## src/rtl/dac7821_pkg.sv

```systemverilog
// Shared types and constants for the DAC7821 parallel-bus master.
// Holds the data width, the phase-counter width and the bus-cycle state enum.
package dac7821_pkg;

  localparam int DAC_W = 12;
  localparam int CNT_W = 4;

  typedef enum logic [2:0] {
    IDLE,
    W_SETUP,
    W_STROBE,
    W_HOLD,
    R_SETUP,
    R_STROBE,
    R_HOLD
  } state_t;

endpackage

```

## src/rtl/dac7821_phase_cnt.sv

```systemverilog
// Loadable 4-bit down-counter with a zero flag, reused for every bus phase.
// Ports: clk, rst (async high), load, load_val (N-1 of the phase), zero.
module dac7821_phase_cnt
  import dac7821_pkg::*;
(
  input  logic             clk,
  input  logic             rst,
  input  logic             load,
  input  logic [CNT_W-1:0] load_val,
  output logic             zero
);

  logic [CNT_W-1:0] cnt;

  always_ff @(posedge clk or posedge rst) begin
    if (rst) begin
      cnt <= '0;
    end else if (load) begin
      cnt <= load_val;
    end else if (cnt != '0) begin
      cnt <= cnt - CNT_W'(1);
    end
  end

  assign zero = (cnt == '0);

endmodule

```

## src/rtl/dac7821_bus_if.sv

```systemverilog
// DAC7821 parallel-bus master: one 12-bit sample per valid/ready handshake,
// driven as a CS_n/RW_n/DB write cycle with counted setup, strobe and hold.
// Ports: Clock, Reset (async high), Din/Valid/Ready handshake, DAC_CS_n,
// DAC_RW_n, DAC_DB_o/DAC_DB_oe/DAC_DB_i pads, Busy, Rb_Data, Rb_Err.
// Macro DAC7821_READBACK_EN adds a read-back cycle and sticky compare.
module dac7821_bus_if
  import dac7821_pkg::*;
#(
  parameter int SETUP_CYC = 2,
  parameter int PULSE_CYC = 3,
  parameter int HOLD_CYC  = 2
) (
  input  logic             Clock,
  input  logic             Reset,
  input  logic [DAC_W-1:0] Din,
  input  logic             Valid,
  output logic             Ready,
  output logic             DAC_CS_n,
  output logic             DAC_RW_n,
  output logic [DAC_W-1:0] DAC_DB_o,
  output logic             DAC_DB_oe,
  input  logic [DAC_W-1:0] DAC_DB_i,
  output logic             Busy,
  output logic [DAC_W-1:0] Rb_Data,
  output logic             Rb_Err
);

  localparam logic [CNT_W-1:0] S_LD = CNT_W'(SETUP_CYC - 1);
  localparam logic [CNT_W-1:0] P_LD = CNT_W'(PULSE_CYC - 1);
  localparam logic [CNT_W-1:0] H_LD = CNT_W'(HOLD_CYC - 1);

  state_t           state;
  logic             zero;
  logic             cnt_ld;
  logic [CNT_W-1:0] cnt_val;

  dac7821_phase_cnt u_cnt (
    .clk      (Clock),
    .rst      (Reset),
    .load     (cnt_ld),
    .load_val (cnt_val),
    .zero     (zero)
  );

  // Reload the counter with the length of the phase being entered.
  always_comb begin
    cnt_ld  = 1'b0;
    cnt_val = '0;
    unique case (state)
      IDLE: begin
        cnt_ld  = Valid;
        cnt_val = S_LD;
      end
      W_SETUP: begin
        cnt_ld  = zero;
        cnt_val = P_LD;
      end
      W_STROBE: begin
        cnt_ld  = zero;
        cnt_val = H_LD;
      end
`ifdef DAC7821_READBACK_EN
      W_HOLD: begin
        cnt_ld  = zero;
        cnt_val = S_LD;
      end
      R_SETUP: begin
        cnt_ld  = zero;
        cnt_val = P_LD;
      end
      R_STROBE: begin
        cnt_ld  = zero;
        cnt_val = H_LD;
      end
`endif
      default: begin
        cnt_ld  = 1'b0;
        cnt_val = '0;
      end
    endcase
  end

  // DAC_DB_o doubles as the holding register for the accepted word.
  always_ff @(posedge Clock or posedge Reset) begin
    if (Reset) begin
      state     <= IDLE;
      Ready     <= 1'b1;
      Busy      <= 1'b0;
      DAC_CS_n  <= 1'b1;
      DAC_RW_n  <= 1'b1;
      DAC_DB_o  <= '0;
      DAC_DB_oe <= 1'b0;
`ifdef DAC7821_READBACK_EN
      Rb_Data   <= '0;
      Rb_Err    <= 1'b0;
`endif
    end else begin
      unique case (state)
        IDLE: if (Valid) begin
          state     <= W_SETUP;
          Ready     <= 1'b0;
          Busy      <= 1'b1;
          DAC_DB_o  <= Din;
          DAC_DB_oe <= 1'b1;
          DAC_RW_n  <= 1'b0;
        end
        W_SETUP: if (zero) begin
          state    <= W_STROBE;
          DAC_CS_n <= 1'b0;
        end
        W_STROBE: if (zero) begin
          state    <= W_HOLD;
          DAC_CS_n <= 1'b1;
        end
        W_HOLD: if (zero) begin
          DAC_DB_oe <= 1'b0;
          DAC_RW_n  <= 1'b1;
`ifdef DAC7821_READBACK_EN
          state     <= R_SETUP;
`else
          state     <= IDLE;
          Ready     <= 1'b1;
          Busy      <= 1'b0;
`endif
        end
`ifdef DAC7821_READBACK_EN
        R_SETUP: if (zero) begin
          state    <= R_STROBE;
          DAC_CS_n <= 1'b0;
        end
        R_STROBE: if (zero) begin
          state    <= R_HOLD;
          DAC_CS_n <= 1'b1;
          Rb_Data  <= DAC_DB_i;
        end
        R_HOLD: begin
          if (Rb_Data != DAC_DB_o) Rb_Err <= 1'b1;
          if (zero) begin
            state <= IDLE;
            Ready <= 1'b1;
            Busy  <= 1'b0;
          end
        end
`endif
        default: state <= IDLE;
      endcase
    end
  end

`ifndef DAC7821_READBACK_EN
  logic unused_db;
  assign unused_db = ^DAC_DB_i;
  assign Rb_Data   = '0;
  assign Rb_Err    = 1'b0;
`endif

endmodule

```

## config.mk

```make
export PLATFORM = ihp-sg13g2
export DESIGN_NAME = dac7821_bus_if
export DESIGN_NICKNAME = d
export VERILOG_FILES = /design/src/rtl/dac7821_pkg.sv /design/src/rtl/dac7821_phase_cnt.sv /design/src/rtl/dac7821_bus_if.sv
export SDC_FILE = /design/constraint.sdc
export NUM_CORES = 1
export LEC_CHECK = 0
export BUFFER_PORTS_ARGS = -buffer_cell sg13g2_buf_2
export CAP_MARGIN = 25
export CORE_AREA = 25 25 88 91
export DETAILED_ROUTE_END_ITERATION = 8
export DIE_AREA = 0 0 113 116
export PLACE_DENSITY_LB_ADDON = 0.15
export SKIP_CTS_REPAIR_TIMING = 1
export SLEW_MARGIN = 20
export SYNTH_ARGS = -nofsm -noshare
export SYNTH_HDL_FRONTEND = slang
export SYNTH_SLANG_ARGS = --single-unit
```

## constraint.sdc

```tcl
create_clock -name Clock -period 0.98 [get_ports Clock]
set_input_delay 0.098 -clock Clock [delete_from_list [all_inputs] [get_ports Clock]]
set_output_delay 0.098 -clock Clock [all_outputs]
set_load 0.01 [all_outputs]
```

**Word-level counts from Yosys, hierarchy flattened**

Index checks and enable logic that the tools add are counted.

- Add/sub/neg operators: 1
- $mul: 0
- Div/mod/pow operators: 0
- Magnitude comparators: 0
- Eq/ne operators: 7
- Shift operators: 0
- Muxes and demuxes: 16
- Bitwise operators: 0
- Reduce and logical (&&, ||, !) cells: 12

Operator list:

| kind | number |
|---|---|
| 3-bit 2-to-1 mux | 4 |
| 3-bit case mux with 4 select lines | 1 |
| 4-bit 2-to-1 mux | 2 |
| 1-bit case mux with 2 select lines | 4 |
| 3-bit by 2-bit equality test with 1-bit output, second input constant | 2 |
| 2-bit by 1-bit inequality test with 1-bit output, second input constant | 3 |
| 3-bit AND reduction | 2 |
| 2-bit nonzero test | 3 |
| 4-bit zero test | 1 |
| 1-bit 2-to-1 mux | 4 |
| 2-bit case mux with 2 select lines | 1 |
| 4-bit AND reduction | 1 |
| 4-bit nonzero test | 1 |
| 2-bit OR reduction | 2 |
| 4-bit by 1-bit subtractor with 4-bit output, second input constant | 1 |
| 3-bit by 1-bit equality test with 1-bit output, second input constant | 1 |
| 3-bit zero test | 1 |
| 2-bit inequality test, second input constant | 1 |
| 2-bit AND reduction | 1 |

- Bits in registers: 22
- Latch bits: 0
- Memory bits (writable): 0
- Memory bits (read-only): 0
- Input bits: 27
- Output and inout port bits: 30
- Logic and storage cells: 42
- Memories: 0

**Longest topological paths before layout**

Gate-level depths: netlist (run 1).

- Depth in word-level cells: 4
- Gate-level depth with buffers: 4
- Gate-level depth less buffers: 3

**By module**

A second synthesis (run 1) with hierarchy kept.

- Cells, all modules: 89
- Area, all modules: 1749.0 sq um

Modules (own cells, without submodules):

| module | times used | cells each | area each (sq um) | seq. area each (sq um) |
|---|---|---|---|---|
| dac7821_bus_if | 1 | 68 | 1382.6 | 832.8 |
| dac7821_phase_cnt | 1 | 21 | 366.5 | 196.0 |

**Worst setup path before layout (run 1)**

Ideal clock, no wire load.

- Kind: flip-flop to flip-flop
- From: register state[1]
- To: register DAC_DB_o[0]
- Setup time: 0.122 ns
- Arrival time: 0.722 ns
- Data required time: 0.858 ns
- Setup slack: 0.136 ns
- Stages on the path, launching flop included: 5
- Buffers on the path: 1
- Period minus slack after synthesis: 0.844 ns
- Cell sequence: dfrbpq_1 nand2b_2 nor2_2 buf_8 mux2_1

- Longest elaborated chain between the ends: 2

RTL lines:

| what | RTL line | text |
|---|---|---|
| from (decl) | dac7821_bus_if.sv:32 | `state_t state;` |
| from (signal assigned) | dac7821_bus_if.sv:86 | `state <= IDLE;` |
| from (signal assigned) | dac7821_bus_if.sv:100 | `state <= W_SETUP;` |
| from (signal assigned) | dac7821_bus_if.sv:108 | `state <= W_STROBE;` |
| 3-bit zero test | dac7821_bus_if.sv:98 | `unique case (state)` |
| 2-bit AND reduction (no line) | n/a |  |
| to (signal assigned) | dac7821_bus_if.sv:103 | `DAC_DB_o <= Din;` |
| to (decl) | dac7821_bus_if.sv:20 | `output logic [DAC_W-1:0] DAC_DB_o,` |

No other way between the ends.
A chain may end at the register's enable or synchronous reset.

**Worst setup path after layout (run 1)**

- From: register state[1]
- To: register DAC_DB_o[2]

Same word-level chain as after synthesis.

==> flow_summary.json, run 1 <==
{
  "drv_cap": 0,
  "avgSynthCellArea_um2": 20.32,
  "io_buffers": 31,
  "cts_max_path_buffers": 2,
  "cp.depth": 4,
  "via_count": 672,
  "dr_wl_metal3_um": 1506,
  "antennaDiodeCount": 0,
  "outcome": "completed",
  "final_util_pct": 52.17,
  "setup_violations": 0,
  "wl_metal2_um": 1921,
  "reg2regPathDepth": 4,
  "synth_most_common_cell": "dfrbpq_1",
  "startpoint": "state[1]",
  "cp_max_fo": 8,
  "period_share_pct": 91.58,
  "hold_class": "in2reg",
  "crit_buf_inv": 1,
  "crit_path_start_kind": "flip-flop",
  "clk_pin_slew_ps": 60,
  "critical_path_required_ps": 1060,
  "design.portCount": 57,
  "synth_cell_types": 22,
  "finClkSkew_ps": 3.766,
  "n_tap_cell": 0,
  "synth-seq-cells": 21,
  "grt_pass1_wl_um": 5313,
  "relSlewSlack_pct": 90.79,
  "cp.arrival_ps": 970,
  "area_growth_pct": 21.11,
  "ys_warn_count": 1,
  "synthTopCellsByCount": "dfrbpq_1, buf_1, mux2_1, inv_1, o21ai_1",
  "viasPerCell": 5.291,
  "p_leak_nw": 130.5,
  "track_usage_pct": 3.953,
  "gp_congestion": 0.5282,
  "clock_latency_ps": 190,
  "rsz0062_at_grt": "false",
  "postRouteAntennaNets": 0,
  "r2r-start": "state[1]",
  "r2r_end": "DAC_DB_o[2]",
  "antenna_found_initial": 0,
  "overflow": 0,
  "ys_seq_area_share_pct": 59.56,
  "slew_violations": 0,
  "start_util_pct": 43.08,
  "cts_root_buffer": "buf_2",
  "wire_per_inst_um": 27.13,
  "hold_viol_final": 0,
  "dieHeight_um": 116,
  "totalWireLength_um": 3445,
  "ir_worst_vdd_mv": 6.340,
  "drive_gt1_share_pct": 35.43,
  "dr_wl_metal4_um": 17,
  "post-route-min-period_ps": 897.5,
  "synth_cells": 85,
  "grt_pass1_vias": 728,
  "critPathCapture": "DAC_DB_o[2]",
  "cts_tree": "built",
  "fp.dieW_um": 113,
  "cp_slowest_cell": "dfrbpq_1",
  "cts.sinks": 21,
  "cp-end-kind": "flip-flop",
  "r2r_slack_ps": 80,
  "cp_top_family": "simple AND/OR/NAND/NOR gates",
  "power.density_mw_per_mm2": 1491,
  "numCtsBuffers": 5,
  "drt_iter0_markers": 42,
  "synth_area_leader_cell": "dfrbpq_1",
  "drc_errors": 0,
  "fin_tns_setup_ps": 0,
  "dieArea_mm2": 0.01311,
  "drtPass1Iterations": 4,
  "slowest_delay_ps": 210,
  "synth_area_leaders": "dfrbpq_1, mux2_1, buf_1, mux2_2, o21ai_1",
  "synth_top_cell_area_share_pct": 59.56,
  "dp.cells": 119,
  "synth-main-ff-cell": "dfrbpq_1",
  "synth_area_mm2": 0.001727,
  "htreeDepth": 2,
  "final-instance-count-excl-fill": 127,
  "crit_chain": "nand2b_2, nor2_2, buf_8, mux2_2",
  "fmax_mhz": 1114,
  "critPathKind": "reg2reg",
  "fp-row-count": 17,
  "drv_fanout": 0,
  "grt_max_degree": 9,
  "core_mm2": 0.004010,
  "finalNetCount": 153,
  "tightest_slew_ps": 231.0,
  "dp_hpwl_um": 2817
}
==> layer usage <==
layer / vias up / track usage, % / part of all wire, %
Metal5: - / 0 / 0
Metal1: 364 / - / -
Metal2: 298 / 9.740 / 56
Metal4: 0 / 0 / 0.49
Metal3: 10 / 6.383 / 44
==> worst min-delay path by stage <==
stage            from     endpoint  slack (ps)  cells after the start
5_1_grt        Din[1]  DAC_DB_o[1]          70                      2
3_3_place_gp   Din[1]  DAC_DB_o[1]         290                      2
6_report       Din[8]  DAC_DB_o[8]          90                      2
2_1_floorplan  Din[0]  DAC_DB_o[0]         230                      1
3_5_place_dp   Din[1]  DAC_DB_o[1]         290                      2
4_1_cts        Din[8]  DAC_DB_o[8]          80                      2
==> state kept, by name, indices dropped and copies added (netlist names) <==
signal,count
DAC_DB_o,12
DAC_CS_n,1
Busy,1
state,2
u_cnt.cnt,4
DAC_RW_n,1
==> report_power, final <==
group | total (mW) | switching [mW] | internal [mW]
clock | 0.288 | 0.177 | 0.111
combinational | 0.969 | 0.436 | 0.532
sequential | 1.86 | 0.168 | 1.69
total | 3.12 | 0.782 | 2.34
==> through the flow <==
step / hold slack, ps / area, um2 / setup slack (ps) / power [mW]
after floorplan: 227.1 / 1814 / 136.4 / 2.473
after CTS: 81.92 / 2092 / 59.53 / 3.163
final: 94.20 / 2092 / 82.50 / 3.120
after global routing: 68.44 / 2092 / 10.94 / 3.326
after global placement: 288.5 / 2030 / 98.89 / 2.841
after detailed placement: 290.1 / 2030 / 87.50 / 2.864
==> cells in the final DEF (no fill, tap or decap), drive strengths merged, types with 2 or more instances in the layout <==
master  synthesis  layout
nand3           2       2
buf            17      44
a22oi           4       4
nand2           3       3
tielo           1      13
a21o            2       2
nor2b           2       2
nor3            3       3
inv             6       9
o21ai           5       5
mux2           12      12
dfrbpq         21      21
nor2            2       2
nand2b          2       2
==> layout make-up <==
class                   instances  area (um2)
fillers                       229        1918
flip-flops and latches         21        1029
multi-input cells              40       517.1
repair buffers                 39       357.4
tie cells                      13       94.35
clock buffers                   5       45.36
inverters                       6       32.66
clock inverters                 3       16.33
==> worst register-to-register path, delay by kind of cell, from the launching register on <==
family	cells	stage delay [ps]
buffers and inverters	1	140
multiplexers	1	170
AND/OR/NAND/NOR	2	270
flip-flops	1	210
==> logic make-up (layout without fill, tap and decap cells) <==
group                  count (synthesis)  count (layout)  synth area share, %
AO/OA/AOI/OAI                         11              11                6.609
AND/OR/NAND/NOR                       16              16                9.455
multiplexers                          12              12                13.03
other                                  1              13               0.4202
buffers and inverters                 23              53                10.08
flip-flops                            21              21                59.56
XOR/XNOR                               1               1               0.8404
Note: power is estimated with default switching activity, not from simulation.
==> run 2, diff against run 1 <==
Settings changed: ABC_AREA from default to 1.
==> flow_summary.json, run 2 <==
{
  "outcome": "completed",
  "cp.arrival_ps": 970,
  "slew_violations": 0,
  "postRouteAntennaNets": 0,
  "design.portCount": 57,
  "fmax_mhz": 1117,
  "mostFrequentLayoutCells": "buf_2, dfrbpq_1, inv_1, tielo, mux2_1",
  "cp_max_fo": 8,
  "synthTopCellsByCount": "dfrbpq_1, buf_1, inv_1, mux2_1, nand2_1",
  "ir_worst_vdd_mv": 12.48,
  "tightest_slew_ps": 215.4,
  "dp_hpwl_um": 2740,
  "antenna_found_initial": 0,
  "track_usage_pct": 3.609,
  "gp_congestion": 0.5397,
  "nFillCells": 232,
  "setup_violations": 0,
  "drt_iter0_markers": 21,
  "htreeDepth": 2,
  "n_tap_cell": 0,
  "synth_area_leader_cell": "dfrbpq_1",
  "power.density_mw_per_mm2": 1532,
  "synth_most_common_cell": "dfrbpq_1",
  "post-route-min-period_ps": 895.2,
  "finClkSkew_ps": 7.130,
  "fin_tns_setup_ps": 0,
  "hold_viol_final": 0,
  "critical_path_required_ps": 1060,
  "drc_errors": 0,
  "grt_pass1_vias": 703,
  "finalInstanceArea_mm2": 0.002067,
  "numCtsBuffers": 5,
  "drv_fanout": 0,
  "p_leak_nw": 132.1,
  "area_growth_pct": 20.40,
  "dieArea_mm2": 0.01311,
  "wl_metal2_um": 1864,
  "critPathKind": "reg2reg",
  "dpl_cell_area_mm2": 0.001998,
  "cts_max_path_buffers": 2,
  "synth_cell_types": 20,
  "antennaDiodeCount": 0,
  "rsz0062_at_grt": "false",
  "grt_pass1_wl_um": 4932,
  "overflow": 0,
  "drv_cap": 0,
  "dieHeight_um": 116,
  "clock_latency_ps": 190,
  "synth-seq-cells": 21,
  "fp-row-count": 17,
  "whs_ps": 94.77,
  "top_register": "DAC_DB_o",
  "finalNetCount": 155,
  "dp_slack_ps": 87.47,
  "hold_class": "in2reg",
  "multi_input_area_um2": 500.8,
  "wire_per_inst_um": 26.09,
  "viasPerCell": 4.837,
  "cts_root_buffer": "buf_2",
  "period_share_pct": 91.34,
  "io_buffers": 31,
  "synth_area_leaders": "dfrbpq_1, mux2_1, buf_1, mux2_2, inv_1",
  "clk_pin_slew_ps": 70,
  "slowest_delay_ps": 240,
  "totalWireLength_um": 3365,
  "final_common_cell": "buf_2",
  "ys_seq_area_share_pct": 59.94,
  "crit_buf_inv": 1,
  "worst_slack_ps": 84.84,
  "synth_area_mm2": 0.001716,
  "core_mm2": 0.004010,
  "drtPass1Iterations": 3,
  "crit_path_start_kind": "flip-flop",
  "cp-end-kind": "flip-flop",
  "dr_wl_metal3_um": 1500,
  "cts_tree": "built",
  "final-instance-count-excl-fill": 129,
  "r2r_slack_ps": 80,
  "dp.cells": 121,
  "largestRegisters": "DAC_DB_o (12), u_cnt.cnt (4), state (2)",
  "dr_wl_metal4_um": 0,
  "crit_chain": "nor2_2, nand2_2, buf_1, mux2_1",
  "synth_top_cell_area_share_pct": 59.94,
  "seqCellArea_mm2": 0.001029,
  "fp.dieW_um": 113,
  "grt_max_degree": 9,
  "relSlewSlack_pct": 91.41,
  "synth_cells": 88,
  "avgSynthCellArea_um2": 19.50,
  "drive_gt1_share_pct": 36.43,
  "cp_top_family": "flip-flops",
  "cts.sinks": 21,
  "finalPower_mw": 3.165,
  "final_util_pct": 51.54,
  "synth-main-ff-cell": "dfrbpq_1",
  "via_count": 624,
  "start_util_pct": 42.81,
  "cp_slowest_cell": "dfrbpq_1",
  "largest_reg_flops": 12,
  "ys_warn_count": 1
}
## run 2: cell types whose count changed in the layout (fill, tap and decap cells not counted), moves of 2 or more
cell / previous run / this run
nor2_1: 1 / 3
nand2_2: 0 / 3
inv_1: 9 / 13
a22oi_1: 4 / 0
xnor2_1: 0 / 2
a21oi_1: 0 / 2
## run 2: layout make-up
type	instances	share of cell area, %
clock inverter	3	0.7902
sequential	21	49.78
clock buffer	5	2.195
tie	13	4.565
multi-input combinational	40	24.23
timing repair buffer	37	15.80
inverter	10	2.634
## run 2: worst paths after layout
kind,from,endpoint,cells after the start
min,Din[9],DAC_DB_o[9],2
max,state[0],DAC_DB_o[6],4
min reg2reg,DAC_CS_n,DAC_CS_n,1
max reg2reg,state[0],DAC_DB_o[6],4
max in group asynchronous,Reset,DAC_DB_o[7],3
min in group asynchronous,Reset,DAC_DB_o[3],2
## run 2: cell families after synthesis
group / share of synthesized area (%)
buf+inv: 10.89
other cells: 0.4228
xor+xnor: 2.537
compound gates: 3.911
flops: 59.94
mux: 13.11
simple gates: 9.197
## run 2: per-layer routing
metal   vias to the layer above  part of all wire (%)  global-route usage [%]
Metal5                        -                     0                       0
Metal2                      274                    55                   8.720
Metal4                        0                     0                       0
Metal1                      350                     -                       -
Metal3                        0                    45                   5.963
## run 2: worst reg2reg max path, stage delays in order, from the launching register on
cell and delay [ps]:
dfrbpq_1 240, nor2_2 70, nand2_2 50, buf_1 200, mux2_1 220
## run 2: power breakdown
part,internal [mW],switching [mW],total (mW)
sequential,1.72,0.147,1.86
clock,0.111,0.186,0.297
combinational,0.538,0.467,1.01
==> run 3, diff against run 2 <==
--- a/config.mk
+++ b/config.mk
@@ -13,4 +13,5 @@
 export DIE_AREA = 0 0 113 116
 export PLACE_DENSITY_LB_ADDON = 0.15
+export SETUP_SLACK_MARGIN = 0.4
 export SKIP_CTS_REPAIR_TIMING = 1
 export SLEW_MARGIN = 20
==> constraint.sdc (replaced) <==
create_clock -name Clock -period 0.98 [get_ports Clock]
set_input_delay 0.098 -clock Clock [delete_from_list [all_inputs] [get_ports Clock]]
set_output_delay 0.098 -clock Clock [all_outputs]
set_load 0.05 [all_outputs]
==> flow_summary.json, run 3 (same netlist as run 2, synthesis figures left out) <==
{
  "dp.cells": 119,
  "grt_pass1_wl_um": 4788,
  "dieHeight_um": 116,
  "fin_tns_setup_ps": 0,
  "crit_chain": "buf_1, nor3_2, nand2_2, o21ai_1, xor2_1",
  "metal2_usage_pct": 10.34,
  "area_growth_pct": 48.31,
  "cts_max_path_buffers": 2,
  "via_count": 716,
  "top_register": "DAC_DB_o",
  "largest_reg_flops": 12,
  "cts_root_buffer": "buf_2",
  "clk_pin_slew_ps": 70,
  "relSlewSlack_pct": 91.38,
  "finalNetCount": 175,
  "hold_viol_final": 0,
  "grt_pass1_vias": 676,
  "hold_class": "in2reg",
  "io_buffers": 31,
  "busiest_layer": "Metal2",
  "fp.dieW_um": 113,
  "viasPerCell": 4.805,
  "finalInstanceArea_mm2": 0.002546,
  "overflow": 0,
  "slowest_delay_ps": 210,
  "totalWireLength_um": 3603,
  "final_util_pct": 63.48,
  "cp-end-kind": "flip-flop",
  "cts_tree": "built",
  "cts.sinks": 21,
  "crit_path_start_kind": "flip-flop",
  "track_usage_pct": 3.609,
  "core_mm2": 0.004010,
  "tightest_slew_ps": 216.2,
  "finClkSkew_ps": 7.457,
  "antennaDiodeCount": 0,
  "fmax_mhz": 1220,
  "cp_top_family": "flip-flops",
  "period_share_pct": 83.65,
  "final_common_cell": "buf_1",
  "fp-row-count": 17,
  "final-instance-count-excl-fill": 149,
  "grtUsagemetal4_pct": 0,
  "post-route-min-period_ps": 819.7,
  "postRouteAntennaNets": 0,
  "drt_iter0_markers": 33,
  "numCtsBuffers": 5,
  "gr-usage-metal3_pct": 4.675,
  "outcome": "completed",
  "p_leak_nw": 114.9,
  "gp_congestion": 0.5276,
  "drtPass1Iterations": 3,
  "clock_latency_ps": 200,
  "cp_max_fo": 4,
  "drive_gt1_share_pct": 49.66,
  "drc_errors": 0,
  "design.portCount": 57,
  "dp_hpwl_um": 2746,
  "htreeDepth": 2,
  "cp_slowest_cell": "dfrbpq_2",
  "dpl_cell_area_mm2": 0.002018,
  "r2r_slack_ps": 160,
  "crit_buf_inv": 1,
  "grt_max_degree": 9,
  "slew_violations": 0,
  "wire_per_inst_um": 24.18,
  "ir_worst_vdd_mv": 18.53,
  "antenna_found_initial": 0,
  "drv_fanout": 0,
  "critical_path_required_ps": 1060,
  "critPathKind": "reg2reg",
  "setup_violations": 0,
  "dieArea_mm2": 0.01311,
  "largestRegisters": "DAC_DB_o (12), u_cnt.cnt (4), state (2)",
  "power.density_mw_per_mm2": 1787,
  "start_util_pct": 42.81,
  "cp.arrival_ps": 900,
  "rsz0062_at_grt": "true",
  "n_tap_cell": 0,
  "whs_ps": 88.52,
  "mostFrequentLayoutCells": "buf_1, buf_2, buf_8",
  "drv_cap": 0
}
==> run 3: per-layer routing <==
| metal | vias to the layer above | wire, um |
|---|---|---|
| Metal1 | 391 | - |
| Metal2 | 319 | 2275 |
| Metal3 | 6 | 1305 |
| Metal4 | 0 | 23 |
| Metal5 | - | 0 |
==> run 3: final timing paths <==
check	from	to	cells after the start
hold reg to reg	u_cnt.cnt[3]	u_cnt.cnt[3]	2
hold / removal	Din[1]	DAC_DB_o[1]	2
setup / recovery	u_cnt.cnt[0]	state[0]	5
min in group asynchronous	Reset	u_cnt.cnt[2]	2
setup reg to reg	u_cnt.cnt[0]	state[0]	5
max in group asynchronous	Reset	DAC_DB_o[10]	3
==> run 3: cell type report <==
cell class	count	area, um2
clock inverters	3	16.33
multi-input cells	40	515.3
flip-flops and latches	21	1061
inverters	10	61.69
fillers	198	1464
clock buffers	5	45.36
tie cells	13	94.35
repair buffers	57	751.2
==> run 3: worst register-to-register path: stages (launching register included) <==
cell and delay, ps:
dfrbpq_2 210, buf_1 80, nor3_2 100, nand2_2 90, o21ai_1 120, xor2_1 120
==> run 3: where the power goes <==
| group | switching (mW) | total [mW] | internal, mW |
|---|---|---|---|
| logic | 1.10 | 2.27 | 1.16 |
| clock network | 0.185 | 0.296 | 0.111 |
| registers | 0.198 | 1.98 | 1.79 |
| total | 1.49 | 4.55 | 3.06 |
==> run 3: metrics by stage <==
step           total power [mW]  worst slack [ps]
4_1_cts                   3.791             116.2
5_1_grt                   4.775             96.37
6_report                  4.548             160.3
3_5_place_dp              3.485             152.2
3_3_place_gp              3.475             138.7
2_1_floorplan             3.134             213.2
